<file path="src/rtl/seven_segment_scanner.sv">
// seven_segment_scanner: time-multiplexes one BCD-to-7-segment decoder across DIGITS common-anode digits.
// Latency: outputs registered from next-state values; a loaded frame appears at the next scan wrap (<= DIGITS*REFRESH_DIV cycles).
// Backpressure: ready drops after a load is accepted and rises again once that frame is committed; loads while !ready are ignored.
//
// Ports:
//   clk, reset          - system clock, asynchronous active-high reset
//   load, value_in      - frame request; value_in[3:0] is digit 0 (least significant)
//   ready               - a new frame can be accepted
//   digit_number        - BCD value of the digit in the current slot (decoder number input)
//   anode_n             - active-low digit enables, at most one bit low
//   frame_done          - one-cycle pulse following each scan wrap
module seven_segment_scanner #(
  parameter int DIGITS       = 4,
  parameter int REFRESH_DIV  = 50000,
  parameter int GHOST_CYCLES = 500,
  parameter int LZ_BLANK     = 1
) (
  input  logic                  clk,
  input  logic                  reset,
  input  logic                  load,
  input  logic [4*DIGITS-1:0]   value_in,
  output logic                  ready,
  output logic [3:0]            digit_number,
  output logic [DIGITS-1:0]     anode_n,
  output logic                  frame_done
);

  localparam int PW = $clog2(REFRESH_DIV);
  localparam int IW = $clog2(DIGITS);
  localparam logic [PW-1:0] PRE_LAST  = PW'(REFRESH_DIV - 1);
  localparam logic [PW-1:0] GHOST_END = PW'(GHOST_CYCLES);
  localparam logic [IW-1:0] IDX_LAST  = IW'(DIGITS - 1);

  logic [PW-1:0]         prescaler_q, prescaler_d;
  logic [IW-1:0]         index_q, index_d;
  logic [4*DIGITS-1:0]   display_q, display_d;
  logic [4*DIGITS-1:0]   pending_q, pending_d;
  logic                  ready_q, ready_d;
  logic [3:0]            digit_number_q, digit_number_d;
  logic [DIGITS-1:0]     anode_n_q, anode_n_d;
  logic                  frame_done_q, frame_done_d;

  logic                  tick;
  logic                  wrap;
  logic                  zero_run;

  always_comb begin
    tick = (prescaler_q == PRE_LAST);
    wrap = tick && (index_q == IDX_LAST);

    prescaler_d = tick ? '0 : prescaler_q + 1'b1;
    index_d     = index_q;
    if (tick) begin
      index_d = (index_q == IDX_LAST) ? '0 : index_q + 1'b1;
    end

    // Accept and commit are mutually exclusive: accept needs ready_q=1,
    // commit needs ready_q=0, so a load on the commit cycle is dropped.
    pending_d = pending_q;
    display_d = display_q;
    ready_d   = ready_q;
    if (load && ready_q) begin
      pending_d = value_in;
      ready_d   = 1'b0;
    end else if (wrap && !ready_q) begin
      display_d = pending_q;
      ready_d   = 1'b1;
    end

    frame_done_d = wrap;

    // Walk from the most significant digit down; zero_run stays set while
    // every digit seen so far is exactly zero. An invalid digit (>9) is
    // non-zero, so it ends the run for the digits below it.
    digit_number_d = '0;
    anode_n_d      = '1;
    zero_run       = 1'b1;
    for (int k = DIGITS - 1; k >= 0; k--) begin
      zero_run = zero_run && (display_d[k*4 +: 4] == 4'd0);
      if (index_d == IW'(k)) begin
        digit_number_d = display_d[k*4 +: 4];
        if ((prescaler_d >= GHOST_END) &&
            (display_d[k*4 +: 4] <= 4'd9) &&
            !((LZ_BLANK != 0) && (k != 0) && zero_run)) begin
          anode_n_d[k] = 1'b0;
        end
      end
    end
  end

  always_ff @(posedge clk or posedge reset) begin
    if (reset) begin
      prescaler_q    <= '0;
      index_q        <= '0;
      display_q      <= '0;
      pending_q      <= '0;
      ready_q        <= 1'b1;
      digit_number_q <= '0;
      anode_n_q      <= '1;
      frame_done_q   <= 1'b0;
    end else begin
      prescaler_q    <= prescaler_d;
      index_q        <= index_d;
      display_q      <= display_d;
      pending_q      <= pending_d;
      ready_q        <= ready_d;
      digit_number_q <= digit_number_d;
      anode_n_q      <= anode_n_d;
      frame_done_q   <= frame_done_d;
    end
  end

  assign ready        = ready_q;
  assign digit_number = digit_number_q;
  assign anode_n      = anode_n_q;
  assign frame_done   = frame_done_q;

endmodule

</file>
<file path="config.mk">
export PLATFORM = ihp-sg13g2
export DESIGN_NAME = seven_segment_scanner
export DESIGN_NICKNAME = d
export VERILOG_FILES = /design/src/rtl/seven_segment_scanner.sv
export SDC_FILE = /design/constraint.sdc
export NUM_CORES = 1
export LEC_CHECK = 0
export BUFFER_PORTS_ARGS = -buffer_cell sg13g2_buf_2
export CAP_MARGIN = 15
export CORE_ASPECT_RATIO = 1.75
export CORE_MARGIN = 20
export CORE_UTILIZATION = 50
export DETAILED_ROUTE_END_ITERATION = 10
export HOLD_SLACK_MARGIN = 0.12
export PLACE_DENSITY = 0.76
export SLEW_MARGIN = 20
export SYNTH_ARGS = -nofsm -noshare
export SYNTH_HDL_FRONTEND = slang
export SYNTH_SLANG_ARGS = --single-unit
</file>
<file path="constraint.sdc">
create_clock -name clk -period 3.2 [get_ports clk]
set_clock_uncertainty 0.2 [all_clocks]
set_input_delay 0.64 -clock clk [delete_from_list [all_inputs] [get_ports clk]]
set_output_delay 0.64 -clock clk [all_outputs]
set_load 0.01 [all_outputs]
</file>
# ---- Yosys cells after proc, flatten, opt, wreduce, memory -nomap -nowiden
# Cells that the tools add are included.
# Widths: inputs -> output; s select.
dict set report op_classes {
  reduce_logical 21
  add_sub_neg 2
  eq_ne 5
  n_mux 19
  magnitude_cmp 5
}
# operator count
set op_table {}
lappend op_table {{$mux 16} 3}
lappend op_table {{$add 16x1->16 const B} 1}
lappend op_table {{$eq 16x16->1 const B} 1}
lappend op_table {{$ge 16x9->1 const B} 1}
lappend op_table {{$le 4x4->1 const B} 4}
lappend op_table {{$mux 4} 4}
lappend op_table {{$logic_and 1x1->1} 12}
lappend op_table {{$logic_not 4->1} 3}
lappend op_table {{$mux 1} 10}
lappend op_table {{$eq 2x2->1 const B} 3}
lappend op_table {{$logic_not 1->1} 4}
lappend op_table {{$mux 2} 2}
lappend op_table {{$add 2x1->2 const B} 1}
lappend op_table {{$eq 2x1->1 const B} 1}
lappend op_table {{$logic_not 2->1} 1}
lappend op_table {{$reduce_bool 2->1} 1}
dict set report word_totals {
  regBits 60
  wordCells 60
  out_inout_bits 10
}

# ---- Logic depth before layout (Yosys ltp)
# Gate-level depths: netlist of the first run.
dict set report depth {
  ltp_word 12
  ltp_mapped 8
}

# ---- Worst setup path after synthesis of the first run
# OpenSTA, ideal clock, no wires.
dict set report synth_timing {
  path_type {reg2reg}
  startpoint {register prescaler_q[13]}
  endpoint {register anode_n_q[1], in the netlist anode_n[1]}
  synth_period_minus_slack_ps 1636
  stages_incl_launch_ff 9
  setup_slack_ps 1564
  arrival_ps 1297
  path_buffers 2
  path_cell_list {dfrbpq_1 -> nor4_2 -> nand4_1 -> buf_4 -> nor3_2 -> buf_8 -> mux2_1 -> mux2_1 -> nor4_1}
}
dict set report synth_via {
  elab_chain_cells 12
}
# element line_no
set synth_lines {}
lappend synth_lines {{from (decl)} 34} ;# logic [PW-1:0] prescaler_q, prescaler_d;
lappend synth_lines {{from (signal assigned)} 102} ;# prescaler_q <= prescaler_d;
lappend synth_lines {{parallel branches: the longest is 11 deep, another holds $add 16x1->16} -}
lappend synth_lines {{$mux 1 (*)} 80} ;# if (index_d == IW'(k)) begin
lappend synth_lines {{to (signal assigned)} 108} ;# anode_n_q <= anode_n_d;
lappend synth_lines {{to (decl)} 40} ;# logic [DIGITS-1:0] anode_n_q, anode_n_d;
# Every way passes the cells marked *.
# A chain may end at the register's enable or synchronous reset.

# ---- Worst setup path in the final report of the first run
dict set report layout_timing {
  startpoint {register prescaler_q[13]}
  endpoint {register digit_number_q[0], in the netlist digit_number[0]}
}
# element line_no
set layout_rtl {}
lappend layout_rtl {{$eq 16x16->1} 48} ;# tick = (prescaler_q == PRE_LAST);
lappend layout_rtl {{$logic_and 1x1->1} 49} ;# wrap = tick && (index_q == IDX_LAST);
lappend layout_rtl {{$logic_and 1x1->1} 65} ;# end else if (wrap && !ready_q) begin
lappend layout_rtl {{$mux 16} 65}
lappend layout_rtl {{$mux 16} 62} ;# if (load && ready_q) begin
lappend layout_rtl {{named net display_d[8]} 36} ;# logic [4*DIGITS-1:0] display_q, display_d;
lappend layout_rtl {{$mux 4 (3 in series)} 80}
lappend layout_rtl {{named net digit_number_d[0]} 39} ;# logic [3:0] digit_number_q, digit_number_d;
lappend layout_rtl {{to (signal assigned)} 107} ;# digit_number_q <= digit_number_d;
lappend layout_rtl {{to (decl)} 39}
# The timed path passes the listed nets, and every way through them passes these cells.

==> Implementation_results.wiki, run 1 <==
{| class="wikitable"
! Metric !! Value
|-
| Result of the run || finished with violations
|-
| Failing checks || fanout limit
|-
| Total leakage power || approximately 280 nW
|-
| Multi-input gate area || between 2000 and 2500 um^2
|-
| Sum of negative setup slack || 0 ns
|-
| Achievable Freq || approximately 440 MHz
|-
| Placed standard-cell area || roughly 5400 um^2
|-
| Flop and latch count out of synthesis || 60
|-
| Final hold violation count || 0
|-
| Crit-path max FO || 8
|-
| Clock share of power || 36.4%
|-
| Logic pwr share || 1.1%
|-
| Number of library cell types mapped by synthesis || 31
|-
| Syn Inst Count || about 250
|-
| Fill cell instance count of the final layout || between 500 and 600
|-
| Post-Synthesis Net Count || about 270
|-
| Average detailed-routed wire length per instance || ~27 um
|-
| H-tree Lvls || 4
|-
| Largest net degree at the start of global routing || 17
|-
| Clock latency of the later-clocked register in the worst-skew pair || approximately 0.33 ns
|-
| Post-CTS Setup Inserts || 0
|-
| First-pass GRT wire length || approximately 13 mm
|-
| I/O Pins || 29
|-
| Required time of the critical path || around 3.2 ns
|-
| Tightest Pin Transition || 0.495 ns
|-
| Post-detail-place hpwl || 6.59 mm
|-
| Setup repair after global routing missed its margin || no
|-
| Final clock period utilization by the worst path || a little under three quarters
|-
| Global-route usage over all layers || under 10%
|-
| Post-synthesis to final-layout area growth || 15.1%
|-
| Worst vdd rail ir drop || between 3000 and 4000 uV
|-
| Final std cells w/o fill || roughly 310
|-
| Via density per instance || around 6.3
|-
| Number of gates resized after CTS || 0
|-
| # rows || 34
|-
| Seq/Total Area, Yosys || about 57%
|-
| Effective utilization at floorplan || approximately 52%
|-
| Sequential cell area || just under 3000 um^2
|-
| Post-layout nets || 331
|-
| Synth Cell Area || 5140 um^2
|-
| Sw Ratio || around 14%
|-
| Number of antenna-violating nets in the routed design || 0
|-
| Vias in the first global route || just under 2k
|-
| Total detailed-routing wirelength || around 8.6 mm
|-
| Number of antenna violations at the first check in global routing || 0
|-
| Reported net switching power || ~0.00022 W
|-
| Mean post-synth cell area || 20.4 um^2
|-
| Endpoint arrival time on the critical path || about 2.3 ns
|-
| Drt first-iter violations || ~110
|-
| CTS max path bufs || 2
|-
| Placeable Area || around 9800 um^2
|-
| Antenna diode count || 0
|-
| Crit. End Element || register
|-
| Number of slew-limit violations in the final report || 0
|-
| Total iterations of the first detailed-routing run || 4
|-
| Flip-flop cell with the highest count after synthesis || dfrbpq_1
|-
| Total power density per cell area || roughly 270 nW/um^2
|-
| Final period demand of the worst path || around 2.3 ns
|-
| Hold WC Path Type || reg2reg
|-
| Clock buffers created by TritonCTS || 17
|-
| Routability-driven placement congestion ratio || between 0.4 and 0.5
|-
| # port buffers || 28
|-
| Cell Int Power || 0.00139 W
|-
| Die outline height || ~170 um
|-
| Overflow after GRT || 0
|-
| Clock tree from TritonCTS || done
|-
| Number of warnings printed during yosys synthesis || 1
|-
| Number of clock sinks seen by CTS || 60
|-
| Root buffer cell || buf_4
|-
| Die footprint || just over 20000 um^2
|-
| Number of cells in the design after placement || a little under 300
|-
| Sequential share of power || 62.4%
|-
| DR DRC count || 0
|-
| Share of final-layout standard cells stronger than drive strength 1 || 16.6%
|-
| Pins over their fanout limit || 1
|-
| Final design instance area without fill || just under 6000 um^2
|-
| Tap Count || 0
|-
| Routed via count || between 1.5k and 2k
|-
| Clock-pin transition on the worst setup and hold timing paths || approximately 0.030 ns
|-
| Category of the critical setup timing path || reg2reg
|-
| Horizontal die dimension || approximately 120 um
|-
| Max-Cap Viols || 0
|-
| Critical Path Start Type || register
|-
| Max_slew headroom || roughly 80%
|-
| Final setup violation count || 0
|}
==> layer usage <==
layer / share of wire, % / wire length, um / global-route usage [%] / vias up
Metal5: 0 / 0 / 0 / -
Metal4: 5.4 / 462 / 0.486 / 0
Metal3: 33 / 2820 / 7.43 / 53
Metal2: 62 / 5320 / 18.6 / 868
Metal1: - / - / - / 1064
==> area by class of cell <==
cell class | instances | area share [%]
inverter | 14 | 1.29
timing repair buffer | 52 | 7.88
clock inverter | 4 | 0.368
sequential | 60 | 49.7
multi-input combinational | 167 | 34.1
clock buffer | 17 | 6.63
==> cells by family after synthesis <==
kind of cell              Yosys count  share of synthesized area (%)
DFF                                60                           57.2
and+or+nand+nor                    77                           13.9
AOI/OAI and AO/OA                  34                           6.60
buffers and inverters              25                           3.53
xor gates and xnor gates           16                           4.52
muxes                              40                           14.2
==> Yosys cell counts (3+ instances only) <==
library cell	count	area, um^2
inv_1	14	76.2
o21ai_1	18	163
xnor2_1	12	174
nor4_1	6	65.3
dfrbpq_1	60	2940
mux2_1	37	671
nor3_1	8	72.6
a21oi_1	7	63.5
a22oi_1	4	43.4
xor2_1	4	58.1
nor2b_1	5	45.4
mux2_2	3	59.9
nor2_1	20	145
nand4_1	3	32.7
and3_1	3	38.1
a221oi_1	3	43.5
or3_1	3	38.1
buf_1	8	58.1
nand2_1	9	65.3
nand3_1	11	99.8
==> state kept, by name, indices dropped and copies added, names as in the netlist <==
register	cells
pending_q	16
digit_number	4
display_q	16
ready	1
index_q	2
frame_done	1
prescaler_q	16
anode_n	4
==> worst max-delay path, stage by stage, from the launching register on <==
cell	delay, ns
dfrbpq_1	0.20
nor4_2	0.22
nand4_1	0.38
nor3_2	0.34
buf_1	0.26
buf_1	0.14
mux2_1	0.18
mux2_1	0.13
mux2_1	0.11
==> placed cells by master (no fill, tap or decap), drive strengths merged <==
cell / n
a221oi: 3
nor2: 21
and2: 1
or2: 2
a22oi: 4
xor2: 4
nand2b: 1
a21o: 2
mux2: 40
nor2b: 5
and4: 2
buf: 65
nor4: 7
a21oi: 7
nand2: 9
o21ai: 18
and3: 3
xnor2: 12
dlygate4sd3: 4
nand3: 11
inv: 18
nor3: 9
or3: 3
nand4: 3
dfrbpq: 60
==> through the flow <==
| stage | power, W | utilization (%) | hold WS [ns] | setup slack (ns) |
|---|---|---|---|---|
| 2_1_floorplan | 0.00103 | - | 0.0691 | 1.10 |
| 3_3_place_gp | 0.00104 | 55.4 | 0.0890 | 0.999 |
| 3_5_place_dp | 0.00104 | 55.4 | 0.0930 | 0.941 |
| 4_1_cts | 0.00162 | 60.3 | 0.122 | 0.918 |
| 5_1_grt | 0.00165 | 60.3 | 0.139 | 0.768 |
| 6_report | 0.00161 | 60.3 | 0.123 | 0.921 |
==> power groups by stage <==
stage	Combinational (W)	Sequential [W]	Clock (W)
finish	0.0000185	0.00101	0.000588
global route	0.0000206	0.00101	0.000623
CTS	0.0000188	0.00101	0.000596
detailed placement	0.0000187	0.00102	0
global placement	0.0000183	0.00102	0
floorplan	0.00000696	0.00102	0
==> final timing paths <==
path                                                start                         to  slack [ns]  depth (start not counted)
worst min register to register   prescaler_q[0]$_DFF_PP0_   prescaler_q[1]$_DFF_PP0_        0.12                          1
max in group asynchronous                           reset   pending_q[9]$_DFFE_PP0P_        1.66                          5
min in group asynchronous                           reset       frame_done$_DFF_PP0_        0.42                          2
worst max-delay path            prescaler_q[13]$_DFF_PP0_  digit_number[0]$_DFF_PP0_        0.92                          8
worst max register to register  prescaler_q[13]$_DFF_PP0_  digit_number[0]$_DFF_PP0_        0.92                          8
worst min-delay path             prescaler_q[0]$_DFF_PP0_   prescaler_q[1]$_DFF_PP0_        0.12                          1
==> what timing repair did <==
item	4_1_cts	5_1_grt
endpoints found under the setup margin	0	0
hold buffers	4	0
hold endpoints to repair	4	0
No activity file was read; power rests on OpenSTA's default activity.
==> inputs of run 2 (changes only) <==
- ABC_AREA: not set -> 1
- clock period: 3.2 -> 2.4 ns (I/O delays scaled with it)
==> Implementation_results.wiki, run 2 <==
{| class="wikitable"
! Metric !! Value
|-
| Result of the run || finished with violations
|-
| Failing checks || fanout limit
|-
| Root buffer cell || buf_4
|-
| Hold WC Path Type || reg2reg
|-
| Commonest non-fill, non-tap cell in the layout || nand2_1
|-
| Post-detail-place hpwl || 6.69 mm
|-
| Final setup violation count || 0
|-
| Global-route usage over all layers || under 10%
|-
| Final hold violation count || 0
|-
| Worst r2r path cells || 14
|-
| Start point of the worst min-delay path || pending_q[7]$_DFFE_PP0P_
|-
| Max_slew headroom || roughly 86%
|-
| Die footprint || roughly 20000 um^2
|-
| Routability-driven placement congestion ratio || 0.480
|-
| Final total power || 0.00213 W
|-
| Worst vdd rail ir drop || between 2000 and 2500 uV
|-
| Setup repair after global routing missed its margin || no
|-
| Mean post-synth cell area || about 16 um^2
|-
| Most frequent cells in the layout || nand2_1, inv_1, dfrbpq_1, nor2_1, buf_2
|-
| Number of clock sinks seen by CTS || 60
|-
| Final design instance area without fill || ~6100 um^2
|-
| Category of the critical setup timing path || reg2reg
|-
| Horizontal die dimension || 117 um
|-
| Clock-pin transition on the worst setup and hold timing paths || ~0.030 ns
|-
| Placeable Area || about 9800 um^2
|-
| Flop and latch count out of synthesis || 60
|-
| Final clock period utilization by the worst path || between 80% and 90%
|-
| Cell with the most instances after synthesis || nand2_1
|-
| FF-to-FF End || anode_n[1]$_DFF_PP1_
|-
| Number of warnings printed during yosys synthesis || 1
|-
| Launching point of the worst reg2reg path || prescaler_q[2]$_DFF_PP0_
|-
| Pins over their fanout limit || 1
|-
| CTS max path bufs || 2
|-
| Sequential cell area || 2940 um^2
|-
| Smallest hold slack || 0.119 ns
|-
| Clock tree from TritonCTS || done
|-
| Effective utilization at floorplan || around 53%
|-
| Tap Count || 0
|-
| First-pass GRT wire length || roughly 14 mm
|-
| Biggest registers after layout || display_q (16), pending_q (16), prescaler_q (16)
|-
| Total power density per cell area || 349 nW/um^2
|-
| Leading cell types by total area after synthesis || dfrbpq_1, nand2_1, inv_1
|-
| # rows || 34
|-
| H-tree Lvls || 4
|-
| Post-layout nets || between 400 and 500
|-
| Most numerous cell types in the synthesized netlist || nand2_1, dfrbpq_1, inv_1, nor2_1, a21oi_1
|-
| Number of antenna-violating nets in the routed design || 0
|-
| Post-CTS Setup Inserts || 0
|-
| Syn Inst Count || about 330
|-
| Number of antenna violations at the first check in global routing || 0
|-
| Post-synthesis to final-layout area growth || 18.3%
|-
| Register-to-register path setup slack || between 0.4 and 0.5 ns
|-
| Hold endpoint || pending_q[7]$_DFFE_PP0P_
|-
| # port buffers || 28
|-
| Crit-path max FO || 8
|-
| I/O Pins || 29
|-
| Number of library cell types mapped by synthesis || 23
|-
| Max-Cap Viols || 0
|-
| Vias in the first global route || roughly 2.3k
|-
| Drt first-iter violations || a little under 80
|-
| Top-area cell type share of the netlist area || a little under three fifths
|-
| Total leakage power || 265 nW
|-
| Tightest Pin Transition || approximately 0.36 ns
|-
| Largest net degree at the start of global routing || 17
|-
| Die outline height || 174 um
|-
| Achievable Freq || approximately 500 MHz
|-
| DR DRC count || 0
|-
| Total detailed-routing wirelength || between 8 and 9 mm
|-
| Overflow after GRT || 0
|-
| Final period demand of the worst path || between 1.5 and 2 ns
|-
| Average detailed-routed wire length per instance || around 21 um
|-
| Share of final-layout standard cells stronger than drive strength 1 || between 10% and 20%
|-
| Antenna diode count || 0
|-
| Number of instances on the worst hold path || 1
|-
| Multi-input gate area || between 1500 and 2000 um^2
|-
| Library cell occupying the most area in the post-synthesis netlist || dfrbpq_1
|-
| Sum of negative setup slack || 0 ns
|-
| Number of gates resized after CTS || 0
|-
| Via density per instance || about 5.6
|-
| Total iterations of the first detailed-routing run || 4
|-
| Post-Synthesis Net Count || between 300 and 400
|-
| Routed via count || around 2.2k
|-
| Endpoint arrival time on the critical path || about 2.0 ns
|-
| Seq/Total Area, Yosys || 57.0%
|-
| Synth Cell Area || 5160 um^2
|-
| Fill cell instance count of the final layout || 520
|-
| Required time of the critical path || about 2.4 ns
|-
| Critical Path Start Type || register
|-
| Flip-flop cell with the highest count after synthesis || dfrbpq_1
|-
| Clock latency of the later-clocked register in the worst-skew pair || about 0.33 ns
|-
| Placed standard-cell area || between 5000 and 6000 um^2
|-
| Number of slew-limit violations in the final report || 0
|-
| Clock buffers created by TritonCTS || 17
|-
| Crit. End Element || register
|}
-- run 2: cell types whose count changed in the layout (fill, tap and decap cells not counted), moves of 9 or more --
| cell | previous run | this run |
|---|---|---|
| a21oi_1 | 7 | 17 |
| dlygate4sd3_1 | 4 | 14 |
| inv_1 | 18 | 64 |
| mux2_1 | 37 | 7 |
| nand2_1 | 9 | 68 |
| nand2b_1 | 1 | 11 |
| nor2_1 | 20 | 33 |
| o21ai_1 | 18 | 5 |
| xnor2_1 | 12 | 3 |
-- run 2: cells by family after synthesis --
logic type / Yosys count / share of synthesized area, %
buf+inv: 65 / 7.91
flops: 60 / 57.0
compound gates: 28 / 5.13
simple gates: 161 / 25.6
mux: 9 / 3.24
xor+xnor: 4 / 1.13
-- run 2: critical path, stage by stage (launching register included) --
cell      delay, ns
dfrbpq_1       0.19
inv_1          0.06
nor3_2         0.23
nand2_2        0.11
nor3_2         0.09
nand3_1        0.22
buf_1          0.20
buf_1          0.13
nand2b_1       0.06
o21ai_1        0.07
nand2_1        0.05
nor2_1         0.03
nor2b_1        0.07
nor2b_1        0.05
nor2b_1        0.09
-- run 2: timing repair --
item	CTS	global route
hold buffers	11	3
setup endpoints to repair	0	0
hold endpoints to repair	9	3
-- run 2: area by class of cell --
class	count	area share (%)
repair buffers	59	9.93
inverters	61	5.47
clock inverters	4	0.357
multi-input cells	202	29.7
clock buffers	17	6.42
flip-flops and latches	60	48.1
-- run 2: power breakdown --
group	switching, W	internal (W)
Sequential	0	0.00132
Combinational	0.0000157	0.0000124
Clock	0.000272	0.000506
Total	0.000288	0.00184
-- run 2: stage by stage --
step	setup slack [ns]	std cells	utilization [%]
final	0.442	403	62.2
after global routing	0.243	403	62.2
after CTS	0.453	400	61.7
after detailed placement	0.467	368	55.7
after global placement	0.489	368	55.7
after floorplan	0.460	327	-
-- run 2: worst max path at each step --
stage	end	slack (ns)	cells after the start	start
finish	anode_n[1]$_DFF_PP1_	0.44	14	prescaler_q[2]$_DFF_PP0_
global placement	anode_n[1]$_DFF_PP1_	0.49	15	prescaler_q[11]$_DFF_PP0_
detailed placement	anode_n[0]$_DFF_PP1_	0.47	13	prescaler_q[0]$_DFF_PP0_
floorplan	anode_n[0]$_DFF_PP1_	0.46	1	reset
CTS	anode_n[0]$_DFF_PP1_	0.45	13	prescaler_q[2]$_DFF_PP0_
global route	anode_n[0]$_DFF_PP1_	0.24	12	prescaler_q[2]$_DFF_PP0_
-- run 2: routing by layer --
metal	share of wire, %	track usage [%]	wire [um]	vias up
Metal2	63	19.5	5480	969
Metal1	-	-	-	1224
Metal5	0	0	0	-
Metal3	33	7.73	2830	44
Metal4	3.8	0	332	0
==> inputs of run 3 (changes only) <==
- clock period: 2.4 -> 2 ns (I/O delays scaled with it)
==> Implementation_results.wiki, run 3 (synthesized netlist as in run 2, its figures left out) <==
{| class="wikitable"
! Metric !! Value
|-
| Die outline height || roughly 170 um
|-
| Crit-path max FO || 7
|-
| Die footprint || about 20000 um^2
|-
| Average detailed-routed wire length per instance || ~21 um
|-
| Post-synthesis to final-layout area growth || 25.7%
|-
| Total leakage power || about 250 nW
|-
| Endpoint arrival time on the critical path || about 1.9 ns
|-
| Post-layout nets || between 400 and 500
|-
| Global-route usage over all layers || under 10%
|-
| Clock-pin transition on the worst setup and hold timing paths || roughly 0.03 ns
|-
| Final hold violation count || 0
|-
| Final clock period utilization by the worst path || ~95%
|-
| # rows || 34
|-
| Total power density per cell area || between 300 and 400 nW/um^2
|-
| Final setup violation count || 0
|-
| Antenna diode count || 0
|-
| Result of the run || finished with violations
|-
| Number of slew-limit violations in the final report || 0
|-
| Via density per instance || roughly 5.7
|-
| Most frequent cell on the critical path || nand2_1
|-
| Sum of negative setup slack || 0 ns
|-
| Cells along the critical path || nand2_2 > nor3_2 > buf_8 > nand2_2 > nor3_2 > buf_1 > nand2_1 > nor2_2 > nand2_2 > nand2_1 > nand2_1 > nor2_1 > nand2_1 > nor2b_1 > nor2b_1 > nor2b_1
|-
| Commonest non-fill, non-tap cell in the layout || inv_1
|-
| Failing checks || fanout limit
|-
| Share of final-layout standard cells stronger than drive strength 1 || about 17%
|-
| Crit. End Element || register
|-
| Largest net degree at the start of global routing || 17
|-
| Required time of the critical path || ~2 ns
|-
| # port buffers || 28
|-
| Total detailed-routing wirelength || a little over 9 mm
|-
| Drt first-iter violations || 172
|-
| Clock latency of the later-clocked register in the worst-skew pair || about 0.33 ns
|-
| Number of antenna violations at the first check in global routing || 0
|-
| Hold WC Path Type || reg2reg
|-
| I/O Pins || 29
|-
| Smallest hold slack || approximately 0.12 ns
|-
| Crit path largest cell delay || 0.20 ns
|-
| Final total power || 0.00258 W
|-
| Tightest Pin Transition || ~0.35 ns
|-
| Crit path buffers/inverters || 2
|-
| Clock tree from TritonCTS || done
|-
| Hold endpoint || pending_q[6]$_DFFE_PP0P_
|-
| First-pass GRT wire length || around 14 mm
|-
| Horizontal die dimension || between 100 and 150 um
|-
| CTS max path bufs || 2
|-
| Root buffer cell || buf_4
|-
| Number of antenna-violating nets in the routed design || 0
|-
| Overflow after GRT || 0
|-
| Routed via count || between 2k and 2.5k
|-
| Vias in the first global route || approximately 2.3k
|-
| H-tree Lvls || 4
|-
| Number of clock sinks seen by CTS || 60
|-
| Register-to-register path setup slack || 0.09 ns
|-
| Category of the critical setup timing path || reg2reg
|-
| Most frequent cells in the layout || inv_1, nand2_1, dfrbpq_1, nor2_1, buf_2
|-
| Achievable Freq || ~520 MHz
|-
| Critical Path Start Type || register
|-
| Max-Cap Viols || 0
|-
| Final period demand of the worst path || around 1.9 ns
|-
| Pins over their fanout limit || 1
|-
| Start point of the worst min-delay path || pending_q[6]$_DFFE_PP0P_
|-
| Routability-driven placement congestion ratio || around 0.48
|-
| CP delay by family, top || simple AND/OR/NAND/NOR gates
|-
| Clock buffers created by TritonCTS || 17
|-
| FF-to-FF End || anode_n[1]$_DFF_PP1_
|-
| Number of instances on the worst hold path || 1
|-
| Effective utilization at floorplan || 52.6%
|-
| Worst r2r path cells || 16
|-
| Tap Count || 0
|-
| Placeable Area || roughly 10000 um^2
|-
| Max_slew headroom || a little under nine tenths
|-
| Biggest registers after layout || display_q (16), pending_q (16), prescaler_q (16)
|-
| Launching point of the worst reg2reg path || prescaler_q[1]$_DFF_PP0_
|-
| Post-detail-place hpwl || ~6.8 mm
|-
| Total iterations of the first detailed-routing run || 4
|-
| Cell with the largest stage delay on the worst path || dfrbpq_1
|-
| DR DRC count || 0
|-
| Worst vdd rail ir drop || about 4100 uV
|}
[run 3: changes by cell type in the layout (fill, tap and decap cells not counted), sizes merged]
cell         previous run  this run
buf                    62        72
dlygate4sd3            14        29
[run 3: worst reg2reg max path, delay by kind of cell, from the launching register on]
family / cells / stage delay (ns)
buffers and inverters: 2 / 0.22
flip-flops: 1 / 0.20
AND/OR/NAND/NOR: 14 / 1.17
[run 3: worst max-delay path by stage]
stage                        startpoint                   endpoint  cells past startpoint
6_report       prescaler_q[1]$_DFF_PP0_       anode_n[1]$_DFF_PP1_                     16
5_1_grt        prescaler_q[1]$_DFF_PP0_       anode_n[1]$_DFF_PP1_                     16
4_1_cts        prescaler_q[0]$_DFF_PP0_       anode_n[3]$_DFF_PP1_                     11
3_5_place_dp   prescaler_q[0]$_DFF_PP0_       anode_n[3]$_DFF_PP1_                     11
3_3_place_gp   prescaler_q[0]$_DFF_PP0_  digit_number[1]$_DFF_PP0_                     11
2_1_floorplan                     reset       anode_n[0]$_DFF_PP1_                      1
[run 3: what timing repair did]
action | in CTS | in global routing
gates resized for setup | 0 | 13
setup buffers | 0 | 4
endpoints found under the hold margin | 20 | 1
endpoints found under the setup margin | 0 | 6
hold buffers | 28 | 1
[run 3: final cells by class]
class	count	area, um^2
Timing Repair Buffer	84	947
Fill cell	498	3320
Clock inverter	4	21.8
Sequential cell	60	2940
Multi-Input combinational cell	202	1850
Clock buffer	17	392
Inverter	61	334
[run 3: metrics by stage]
step | utilization [%] | cell area (um^2) | std cells | setup slack [ns]
2_1_floorplan | - | 5160 | 327 | 0.140
3_3_place_gp | 56.2 | 5510 | 374 | 0.164
3_5_place_dp | 56.2 | 5510 | 374 | 0.0642
4_1_cts | 65.1 | 6380 | 423 | 0.0487
5_1_grt | 66.1 | 6490 | 428 | -0.0301
6_report | 66.1 | 6490 | 428 | 0.0902
[run 3: report_power, final]
group | total [W] | internal, W | switching, W
Sequential | 0.00159 | 0.00159 | 0
Clock | 0.000941 | 0.000607 | 0.000334
Combinational | 0.0000525 | 0.0000305 | 0.0000220
Total | 0.00258 | 0.00222 | 0.000356
[run 3: routing by layer]
metal   vias up  wire length [um]  global-route usage, %
Metal1     1272                 -                      -
Metal5        -                 0                      0
Metal4        0               397                      0
Metal3       67              3040                   7.73
Metal2     1096              5740                   20.0
